### src/rtl/conv_tap_feeder_if.sv
// Bundle for conv_tap_feeder: config port, input sample stream and per-tap output bus.
interface conv_tap_feeder_if;
  logic        cfg_we;
  logic [4:0]  cfg_addr;
  logic [31:0] cfg_wdata;
  logic        cfg_ack;
  logic        s_valid;
  logic        s_ready;
  logic [31:0] s_data;
  logic        s_last;
  logic [31:0] in_data;
  logic [31:0] weight;
  logic [31:0] bias;
  logic        out_valid;
  logic        out_first;
  logic        out_last;
  logic [3:0]  out_tap;

  modport master (
    output cfg_we, cfg_addr, cfg_wdata, s_valid, s_data, s_last,
    input  cfg_ack, s_ready, in_data, weight, bias, out_valid, out_first, out_last, out_tap
  );

  modport slave (
    input  cfg_we, cfg_addr, cfg_wdata, s_valid, s_data, s_last,
    output cfg_ack, s_ready, in_data, weight, bias, out_valid, out_first, out_last, out_tap
  );
endinterface

### src/rtl/conv_tap_feeder.sv
// Collects a sliding 1-D window of FP32 samples and replays it one tap per cycle,
// paired with its weight, to a downstream multiply-accumulate unit.
module conv_tap_feeder #(
  parameter int unsigned KERNEL_TAPS = 9
) (
  input  logic               clk,
  input  logic               reset,
  conv_tap_feeder_if.slave   bus
);
  localparam int unsigned DW   = 32;
  localparam int unsigned TW   = 4;
  localparam int unsigned CW   = 5;
  localparam int unsigned MAXT = 16;
  localparam logic [4:0]    BIAS_ADDR = 5'h1F;
  localparam logic [TW-1:0] LAST_TAP  = TW'(KERNEL_TAPS - 1);
  localparam logic [CW-1:0] FULL_CNT  = CW'(KERNEL_TAPS);

  typedef enum logic {FILL, ISSUE} state_t;

  state_t          state;
  logic [DW-1:0]   win_q [MAXT];
  logic [DW-1:0]   wt_q  [MAXT];
  logic [CW-1:0]   fill_cnt;
  logic            clear_pend;

  logic            accept;
  logic            cfg_ok;
  logic            completes;
  logic [DW-1:0]   w0_new;
  logic [DW-1:0]   tap0_data;
  logic [TW-1:0]   nxt_tap;

  // Tap 0 is registered on the accept edge, so it sees the post-shift window and a same-cycle weight write.
  always_comb begin
    accept    = bus.s_valid && bus.s_ready;
    cfg_ok    = bus.cfg_we && (state == FILL) &&
                ((bus.cfg_addr < CW'(KERNEL_TAPS)) || (bus.cfg_addr == BIAS_ADDR));
    completes = fill_cnt >= CW'(KERNEL_TAPS - 1);
    w0_new    = (cfg_ok && (bus.cfg_addr == 5'd0)) ? bus.cfg_wdata : wt_q[0];
    tap0_data = (KERNEL_TAPS == 1) ? bus.s_data : win_q[1];
    nxt_tap   = TW'(bus.out_tap + TW'(1));
  end

  always_ff @(posedge clk) begin
    if (reset) begin
      state      <= FILL;
      fill_cnt   <= '0;
      clear_pend <= 1'b0;
      for (int unsigned i = 0; i < MAXT; i++) begin
        win_q[TW'(i)] <= '0;
        wt_q[TW'(i)]  <= '0;
      end
      bus.bias      <= '0;
      bus.cfg_ack   <= 1'b0;
      bus.s_ready   <= 1'b0;
      bus.in_data   <= '0;
      bus.weight    <= '0;
      bus.out_valid <= 1'b0;
      bus.out_first <= 1'b0;
      bus.out_last  <= 1'b0;
      bus.out_tap   <= '0;
    end else begin
      bus.cfg_ack <= cfg_ok;
      if (cfg_ok) begin
        if (bus.cfg_addr == BIAS_ADDR) bus.bias <= bus.cfg_wdata;
        else                           wt_q[bus.cfg_addr[TW-1:0]] <= bus.cfg_wdata;
      end

      case (state)
        FILL: begin
          bus.s_ready <= 1'b1;
          if (accept) begin
            if (bus.s_last && !completes) begin
              // Frame ended short of a full window: discard partial history.
              fill_cnt <= '0;
              for (int unsigned i = 0; i < MAXT; i++) win_q[TW'(i)] <= '0;
            end else begin
              for (int unsigned i = 0; i + 1 < KERNEL_TAPS; i++) win_q[TW'(i)] <= win_q[TW'(i + 1)];
              win_q[TW'(KERNEL_TAPS - 1)] <= bus.s_data;
              fill_cnt <= completes ? FULL_CNT : CW'(fill_cnt + CW'(1));
              if (completes) begin
                state         <= ISSUE;
                clear_pend    <= bus.s_last;
                bus.s_ready   <= 1'b0;
                bus.out_valid <= 1'b1;
                bus.out_first <= 1'b1;
                bus.out_last  <= (KERNEL_TAPS == 1);
                bus.out_tap   <= '0;
                bus.in_data   <= tap0_data;
                bus.weight    <= w0_new;
              end
            end
          end
        end
        ISSUE: begin
          if (bus.out_tap == LAST_TAP) begin
            state         <= FILL;
            bus.s_ready   <= 1'b1;
            bus.out_valid <= 1'b0;
            bus.out_first <= 1'b0;
            bus.out_last  <= 1'b0;
            bus.out_tap   <= '0;
            bus.in_data   <= '0;
            bus.weight    <= '0;
            if (clear_pend) begin
              clear_pend <= 1'b0;
              fill_cnt   <= '0;
              for (int unsigned i = 0; i < MAXT; i++) win_q[TW'(i)] <= '0;
            end
          end else begin
            bus.out_tap   <= nxt_tap;
            bus.in_data   <= win_q[nxt_tap];
            bus.weight    <= wt_q[nxt_tap];
            bus.out_first <= 1'b0;
            bus.out_last  <= (nxt_tap == LAST_TAP);
          end
        end
        default: state <= FILL;
      endcase
    end
  end
endmodule

### src/flat_wrapper.sv
// flat-port wrapper written by rule: the top's interface ports become plain ports
module conv_tap_feeder_flat 
#(
  parameter int unsigned KERNEL_TAPS = 9
)
  (clk, reset, bus_cfg_we, bus_cfg_addr, bus_cfg_wdata, bus_s_valid, bus_s_data, bus_s_last, bus_cfg_ack, bus_s_ready, bus_in_data, bus_weight, bus_bias, bus_out_valid, bus_out_first, bus_out_last, bus_out_tap);
  conv_tap_feeder_if bus_i ();
  input  logic clk;
  input  logic reset;
  input wire logic [$bits(bus_i.cfg_we)-1:0] bus_cfg_we;
  input wire logic [$bits(bus_i.cfg_addr)-1:0] bus_cfg_addr;
  input wire logic [$bits(bus_i.cfg_wdata)-1:0] bus_cfg_wdata;
  input wire logic [$bits(bus_i.s_valid)-1:0] bus_s_valid;
  input wire logic [$bits(bus_i.s_data)-1:0] bus_s_data;
  input wire logic [$bits(bus_i.s_last)-1:0] bus_s_last;
  output wire logic [$bits(bus_i.cfg_ack)-1:0] bus_cfg_ack;
  output wire logic [$bits(bus_i.s_ready)-1:0] bus_s_ready;
  output wire logic [$bits(bus_i.in_data)-1:0] bus_in_data;
  output wire logic [$bits(bus_i.weight)-1:0] bus_weight;
  output wire logic [$bits(bus_i.bias)-1:0] bus_bias;
  output wire logic [$bits(bus_i.out_valid)-1:0] bus_out_valid;
  output wire logic [$bits(bus_i.out_first)-1:0] bus_out_first;
  output wire logic [$bits(bus_i.out_last)-1:0] bus_out_last;
  output wire logic [$bits(bus_i.out_tap)-1:0] bus_out_tap;
  assign bus_i.cfg_we = bus_cfg_we;
  assign bus_i.cfg_addr = bus_cfg_addr;
  assign bus_i.cfg_wdata = bus_cfg_wdata;
  assign bus_i.s_valid = bus_s_valid;
  assign bus_i.s_data = bus_s_data;
  assign bus_i.s_last = bus_s_last;
  assign bus_cfg_ack = bus_i.cfg_ack;
  assign bus_s_ready = bus_i.s_ready;
  assign bus_in_data = bus_i.in_data;
  assign bus_weight = bus_i.weight;
  assign bus_bias = bus_i.bias;
  assign bus_out_valid = bus_i.out_valid;
  assign bus_out_first = bus_i.out_first;
  assign bus_out_last = bus_i.out_last;
  assign bus_out_tap = bus_i.out_tap;
  conv_tap_feeder #(.KERNEL_TAPS(KERNEL_TAPS)) u_core (.clk(clk), .reset(reset), .bus(bus_i));
endmodule
### config.mk
export PLATFORM = asap7
export DESIGN_NAME = conv_tap_feeder_flat
export DESIGN_NICKNAME = d
export VERILOG_FILES = /design/src/rtl/conv_tap_feeder_if.sv /design/src/rtl/conv_tap_feeder.sv /design/src/flat_wrapper.sv
export SDC_FILE = /design/constraint.sdc
export NUM_CORES = 1
export LEC_CHECK = 0
export ABC_AREA = 1
export BUFFER_PORTS_ARGS = -buffer_cell BUFx2_ASAP7_75t_R
export CORE_MARGIN = 1.5
export CORE_UTILIZATION = 44
export CORNER = BC
export CTS_CLUSTER_DIAMETER = 30
export DETAILED_ROUTE_END_ITERATION = 8
export HOLD_SLACK_MARGIN = 2.0
export PLACE_DENSITY_LB_ADDON = 0.12
export SLEW_MARGIN = 5
export SYNTH_ARGS = -nofsm -noshare
export SYNTH_HDL_FRONTEND = slang
export SYNTH_SLANG_ARGS = --single-unit
### constraint.sdc
# times in ps, capacitances in fF
create_clock -name clk -period 290 [get_ports clk]
set_input_delay 43.5 -clock clk [delete_from_list [all_inputs] [get_ports clk]]
set_output_delay 43.5 -clock clk [all_outputs]
set_load 2 [all_outputs]
==> results of run 1 <==
==> metal layers <==
layer | wire length, um | share of wire [%] | vias to the layer above | track usage (%)
M1 | - | - | 12630 | -
M2 | 5142 | 41 | 19490 | 27.96
M3 | 6076 | 48 | 2010 | 22.95
M4 | 1199 | 9.4 | 233 | 2.556
M5 | 274 | 2.2 | 0 | 1.693
M6 | 0 | 0 | 0 | 0
M7 | 0 | 0 | - | 0
==> placed cells by master, fill, tap and decap left out, types with 90 or more instances in the layout <==
cell type | Yosys | layout
AO21x1 | 112 | 112
AO22x1 | 90 | 90
AO32x1 | 259 | 259
AOI21x1 | 193 | 193
AOI22x1 | 95 | 95
BUFx2 | 276 | 319
DFFHQNx1 | 687 | 684
INVx1 | 530 | 527
NAND2x1 | 310 | 307
NOR2x1 | 138 | 136
OA21x2 | 169 | 169
OAI21x1 | 391 | 391
==> cells by family (layout without fill, tap and decap cells) <==
family | count (synthesis) | count (layout)
buffers and inverters | 881 | 1067
AND/OR/NAND/NOR | 667 | 667
XOR/XNOR | 2 | 2
AO/OA/AOI/OAI | 1374 | 1374
flip-flops | 687 | 687
==> flip-flops by register name, summed over array words and instances (netlist names), 4 cells and up <==
register	count
u_core.bus.bias	32
u_core.win_q	288
u_core.bus.out_tap	4
u_core.fill_cnt	4
u_core.bus.in_data	32
u_core.wt_q	288
u_core.bus.weight	32
==> worst max-delay path, cell delays in order, from the launching register on <==
cell and delay, ps:
DFFHQNx1 49, NAND2x2 19, INVx1 9, NAND2x1 11
NOR2x1 15, OAI21x1 23, INVx3 27, BUFx6f 26
AO21x1 25, BUFx6f 19, OAI21x1 16
==> area by class of cell <==
cell class	count	area share, %
tap	306	1.714
clock inverter	7	0.2632
sequential	687	38.48
multi-input combinational	2043	44.01
inverter	537	4.558
timing repair buffer	463	7.761
clock buffer	60	3.217
==> timing repair <==
action | 4_1_cts | 5_1_grt
cloned | 0 | 0
resized for setup | 3 | 2
endpoints found under the setup margin | 2 | 12
setup buffers | 1 | 4
hold buffers | 139 | 0
endpoints found under the hold margin | 280 | 0
pin swaps | 0 | 1
==> per-stage QoR <==
stage          cell area [um^2]  setup slack, ps  hold slack [ps]
2_1_floorplan             481.1            58.97            33.66
3_3_place_gp              491.9            20.35            34.40
3_5_place_dp              491.9            21.85            34.63
4_1_cts                   520.3           0.8119            2.696
5_1_grt                   520.7            3.003            4.898
6_report                  520.7            6.952            9.389
==> worst max-delay path by stage <==
stage | startpoint | end | slack [ps] | depth (start not counted)
after detailed placement | u_core.bus.out_tap[1]$_SDFFE_PP0P_ | u_core.bus.in_data[7]$_SDFFE_PP0P_ | 22 | 7
final | u_core.state$_SDFF_PP0_ | u_core.wt_q[7][25]$_SDFFCE_PN0P_ | 7 | 10
after global placement | bus_cfg_we | u_core.wt_q[7][13]$_SDFFCE_PN0P_ | 20 | 11
after floorplan | u_core.bus.out_tap[0]$_SDFFE_PP0P_ | u_core.win_q[4][0]$_SDFFCE_PP0P_ | 59 | 9
after CTS | u_core.bus.out_tap[1]$_SDFFE_PP0P_ | bus_out_tap[1] | 0.8 | 3
after global routing | u_core.state$_SDFF_PP0_ | u_core.wt_q[7][25]$_SDFFCE_PN0P_ | 3 | 10
==> where the power goes <==
group          internal, uW  switching, uW  leakage [uW]
logic                   111            251         0.217
clock network          1650           1330        0.0173
registers              3600           13.2         0.113
==> reports/results.tsv, run 1 <==
stage	metric	value	unit
die	Site Rows	122	
hold_path	min-delay worst type	input port to flop	
status	status	finished clean	
die	io pins	179	
clock_tree	latest clock arrival within the worst-skew pair	76	ps
synth	post-synthesis cell count	3611	
routing	Wirelength per Cell	3.094	um
die	Die W	36.07	um
setup_path	Worst R2R Setup Slack	7	ps
routing	Via density	8.375	
final_layout	nets	3845	
routing	drt first pass iters	5	
timing	final number of setup-violating endpoints	0	
synth	most numerous cell in the Yosys netlist	DFFHQNx1	
timing	final hold vios	0	
synth	Synth warnings	1	
die	Die Y	36.07	um
placement	DP Cell Count	3892	
clock_tree	CTS buffer count	39	
synth	Avg Inst Size Synth	0.1332	um^2
final_layout	footprint of the multi-input gates	229.2	um^2
final_layout	Antenna Cells	0	
placement	I/O Buffers	178	
synth	synthesized-area fraction occupied by and/or/nand/nor cells	14.04	%
clock_tree	TritonCTS clock tree	done	
die	Core ar.	1089	um^2
synth	XOR/XNOR Fraction of Synth Area	0.06667	%
timing	fmax	3533	MHz
synth	Yosys top cell area share	41.64	%
final_layout	Final Util	47.84	%
clock_tree	Clock Sinks	687	
routing	Routed Antenna Nets	0	
timing	RSZ-0062 raised after global routing	false	
timing	Slew HR	34.04	%
timing	Slew Limit Fails	0	
synth	Seq cells post-synth	687	
setup_path	reg2reg end	u_core.wt_q[7][25]$_SDFFCE_PN0P_	
setup_path	Critical Path Source Type	flop	
placement	HPWL after DPL	8314	um
grt	vias in the first global route	30660	
synth	combinational family with the most area after synthesis	compound AO/OA/AOI/OAI gates	
job	maximum capacitance violations	0	
synth	synth top area cells	DFFHQNx1, OAI21x1, AO32x1, NAND2x1, INVx1	
power	Cell Pwr Density	13360	nW/um^2
setup_path	reg2reg path depth	10	
hold_path	HP Start	bus_cfg_wdata[6]	
setup_path	worst endpoint required time	349	ps
clock_tree	Root Driver	BUFx8	
hold_path	WHS Endpoint	u_core.bus.bias[6]$_SDFFE_PP0P_	
setup_path	CP arrival	342	ps
setup_path	CP Max Fanout	19	
final_layout	share of layout cells above drive strength 1	20.44	%
grt	All-Layer GR Usage	11.35	%
setup_path	crit end category	flop	
routing	Initial DRC Count	447	
grt	final global-route overflow total	0	
timing	Sum Neg Setup Slack	0	ps
setup_path	worst r2r src	u_core.state$_SDFF_PP0_	
grt	largest net degree at the start of global routing	86	
hold_path	hold path cells	3	
synth	Synth cell types	36	
setup_path	path type of the worst setup path	flop to flop	
routing	DR DRC count	0	
final_layout	Area Overhead vs Synth	8.234	%
die	Starting Density	44.20	%
timing	Final Cycle Share	97.60	%
synth	Mapped Area	481.1	um^2
timing	Final Skew	8.037	ps
synth	register area share after synthesis	41.64	%
synth	fraction of registers with async set/reset	0	%
clock_tree	Clock Tree Buf Depth	3	
synth	Synth Net Count	3685	
timing	Worst-Margin Slew	211.1	ps
timing	min cycle time layout	283.0	ps
routing	vias	34360	
clock_tree	Worst-path clk slew	16	ps
final_layout	Layout Cells excl Fill	4103	
synth	area leader, netlist	DFFHQNx1	
power	total power	6955	uW
placement	gpl congestion	0.5713	
synth	Synth Flop Type	DFFHQNx1	
routing	routed wire length	12690	um
synth	Compound-Gate Fraction of Synth Area	33.43	%
clock_tree	number of H-tree levels	2	
final_layout	area taken by flip-flops and latches	200.4	um^2
synth	Post-synth top cells	DFFHQNx1, INVx1, OAI21x1, NAND2x1, BUFx2	
die	die area	1301	um^2
power	Worst VDD drop	0.006693	V
final_layout	fill cell count	5462	
synth	post-synthesis adder-cell area fraction	0	%
power	leakage	0.3474	uW
grt	first-pass GRT wire length	18450	um
(Power assumes the default switching activity.)
==> run 2, diff against run 1 <==
--- a/config.mk
+++ b/config.mk
@@ -11,9 +11,11 @@
 export CORE_UTILIZATION = 44
 export CORNER = BC
 export CTS_CLUSTER_DIAMETER = 30
+export CTS_CLUSTER_SIZE = 14
 export DETAILED_ROUTE_END_ITERATION = 8
 export HOLD_SLACK_MARGIN = 2.0
 export PLACE_DENSITY_LB_ADDON = 0.12
+export REMOVE_ABC_BUFFERS = 1
 export SLEW_MARGIN = 5
 export SYNTH_ARGS = -nofsm -noshare
 export SYNTH_HDL_FRONTEND = slang
==> run 2 against run 1 <==
Effect of this change:
- utilization grew 0.064 points
- non-clock buffer count grew 20
- clock power grew 2%
- via count shrank 0.52%
- clock-buffer cell count shrank 3
- largest cell class unchanged
- critical path type unchanged
- worst hold slack lost 2.5 ps
- clock skew grew 0.69 ps
- die area is the same
==> reports/results.tsv, run 2 (synthesis results as in run 1) <==
stage	metric	value	unit	change
placement	DP Cell Count	3874		-0.46%
timing	min cycle time layout	281.6	ps	-1.485 ps
timing	Slew Limit Fails	0		unchanged
status	status	finished clean		
setup_path	CP Max Fanout	95		+76
die	Die W	36.07	um	unchanged
die	Site Rows	122		unchanged
setup_path	Worst Setup SP	u_core.state$_SDFF_PP0_		
final_layout	Area Overhead vs Synth	8.379	%	
timing	Final Cycle Share	97.09	%	-0.51 points
timing	RSZ-0062 raised after global routing	false		
grt	final global-route overflow total	0		unchanged
die	Starting Density	44.20	%	unchanged
grt	All-Layer GR Usage	11.16	%	-0.19 points
die	die area	1301	um^2	unchanged
grt	vias in the first global route	31580		+3.0%
final_layout	nets	3881		+0.94%
final_layout	largest registers	u_core.win_q: 288 flops, u_core.wt_q: 288 flops		
routing	vias	34190		-0.52%
timing	final hold vios	0		unchanged
hold_path	HP Start	bus_cfg_wdata[24]		
timing	Worst-Margin Slew	241.2	ps	+30.17 ps
routing	routed wire length	12380	um	-2.5%
timing	Final Skew	8.731	ps	+0.6938 ps
power	Cell Pwr Density	13460	nW/um^2	+0.76%
die	io pins	179		unchanged
clock_tree	number of H-tree levels	2		unchanged
hold_path	min-delay worst type	input port to flop		
placement	HPWL after DPL	7616	um	-8.4%
routing	drt first pass iters	4		-1
job	maximum capacitance violations	0		unchanged
clock_tree	TritonCTS clock tree	done		
power	total power	7018	uW	+0.89%
timing	fmax	3552	MHz	+0.53%
final_layout	Layout Cells excl Fill	4115		+0.29%
final_layout	commonest non-fill, non-tap cell in the layout	DFFHQNx1		
setup_path	Cell Chain, Critical Path	BUFx4f, INVx3, OAI21x1, NAND2x1, INVx2, NAND2x2, BUFx24, AO32x1, BUFx2		
placement	I/O Buffers	178		unchanged
placement	gpl congestion	0.5590		-2.2%
timing	Slew HR	24.61	%	-9.4 points
placement	Setup WS pre-CTS	2.140	ps	-19.71 ps
power	Worst VDD drop	0.006899	V	+3.1%
clock_tree	Worst-path clk slew	11	ps	-5 ps
setup_path	CP arrival	352	ps	+9 ps
clock_tree	Clock Tree Buf Depth	3		unchanged
routing	DR DRC count	0		unchanged
clock_tree	latest clock arrival within the worst-skew pair	81	ps	+4 ps
die	Core ar.	1089	um^2	unchanged
setup_path	path type of the worst setup path	flop to flop		
timing	WHS	6.912	ps	-2.478 ps
timing	Final WS setup	8.437	ps	+1.485 ps
final_layout	fill cell count	5330		-2.4%
final_layout	Antenna Cells	0		unchanged
routing	Initial DRC Count	718		+61%
clock_tree	Clock Sinks	687		unchanged
die	Die Y	36.07	um	unchanged
grt	first-pass GRT wire length	18400	um	-0.27%
setup_path	Max stage delay on crit path	44	ps	-4 ps
setup_path	crit end category	flop		
setup_path	Crit path max-delay family	buffers and inverters		
timing	final number of setup-violating endpoints	0		unchanged
power	leakage	0.3479	uW	+0.15%
grt	largest net degree at the start of global routing	107		+24%
final_layout	most frequent cells in the layout	DFFHQNx1, INVx1, OAI21x1		
routing	Routed Antenna Nets	0		unchanged
final_layout	share of layout cells above drive strength 1	20.71	%	+0.28 points
setup_path	WP buf/inv	5		+1
routing	Via density	8.307		-0.81%
setup_path	CP max-delay cell	DFFHQNx1		
clock_tree	CTS buffer count	55		+41%
setup_path	worst r2r src	u_core.state$_SDFF_PP0_		
setup_path	worst endpoint required time	360	ps	+11 ps
clock_tree	Root Driver	BUFx8		
routing	Wirelength per Cell	3.008	um	-2.8%
setup_path	Critical Path Source Type	flop		
==> run 2: changes by cell type in the layout (fill, tap and decap cells not counted), moves of 2 or more <==
cell / previous run / this run
BUFx12: 11 / 0
BUFx16f: 36 / 50
BUFx2: 319 / 352
BUFx24: 5 / 3
BUFx3: 79 / 72
BUFx4f: 3 / 1
BUFx6f: 65 / 56
CKINVDCx5p33: 3 / 0
INVx4: 2 / 0
==> run 2: final cells by class <==
cell class	instances	area, um^2	area share, %
Tap cell	306	8.923	1.711
Timing Repair Buffer	483	41.67	7.991
Sequential cell	687	200.4	38.43
Clock inverter	2	0.4957	0.09507
Clock buffer	57	17.06	3.271
Inverter	537	23.69	4.544
Multi-Input combinational cell	2043	229.2	43.96
==> run 2: worst min-delay path: cells and delay by family <==
| family | cells | cell delay [ps] |
|---|---|---|
| AO/OA/AOI/OAI | 1 | 6 |
| buffers and inverters | 2 | 33 |
| AND/OR/NAND/NOR | 1 | 15 |
==> run 2: through the flow <==
step	utilization (%)	setup TNS [ps]	instance area, um^2
6_report	47.90	0	521.4
5_1_grt	47.90	0	521.4
4_1_cts	47.84	0	520.8
3_5_place_dp	45.04	0	490.3
3_3_place_gp	45.04	0	490.3
2_1_floorplan	-	-345708	452.7
==> run 2: what timing repair did <==
action,in CTS,in global routing
hold buffers,173,1
setup buffers,2,6
endpoints found under the hold margin,321,1
gates resized for setup,8,2
pin swaps,0,1
endpoints found under the setup margin,6,4
==> run 2: worst paths after layout <==
path | depth (start not counted) | to | slack [ps]
setup reg to reg | 9 | u_core.win_q[8][13]$_SDFFCE_PP0P_ | 8
hold / removal | 4 | u_core.wt_q[7][24]$_SDFFCE_PN0P_ | 7
hold reg to reg | 1 | u_core.wt_q[3][30]$_SDFFCE_PN0P_ | 35
setup / recovery | 9 | u_core.win_q[8][13]$_SDFFCE_PP0P_ | 8
==> run 2: power by group <==
part           total, uW  switching (uW)  internal [uW]
registers           3620            12.6           3610
logic                367             251            116
clock network       3030            1350           1680
total               7020            1610           5410
==> run 2: layer usage <==
layer	GRT usage, %	routed length (um)
M2	25.89	4816
M3	24.05	6278
M4	1.883	953
M5	2.096	328
M6	0	0
M7	0	0
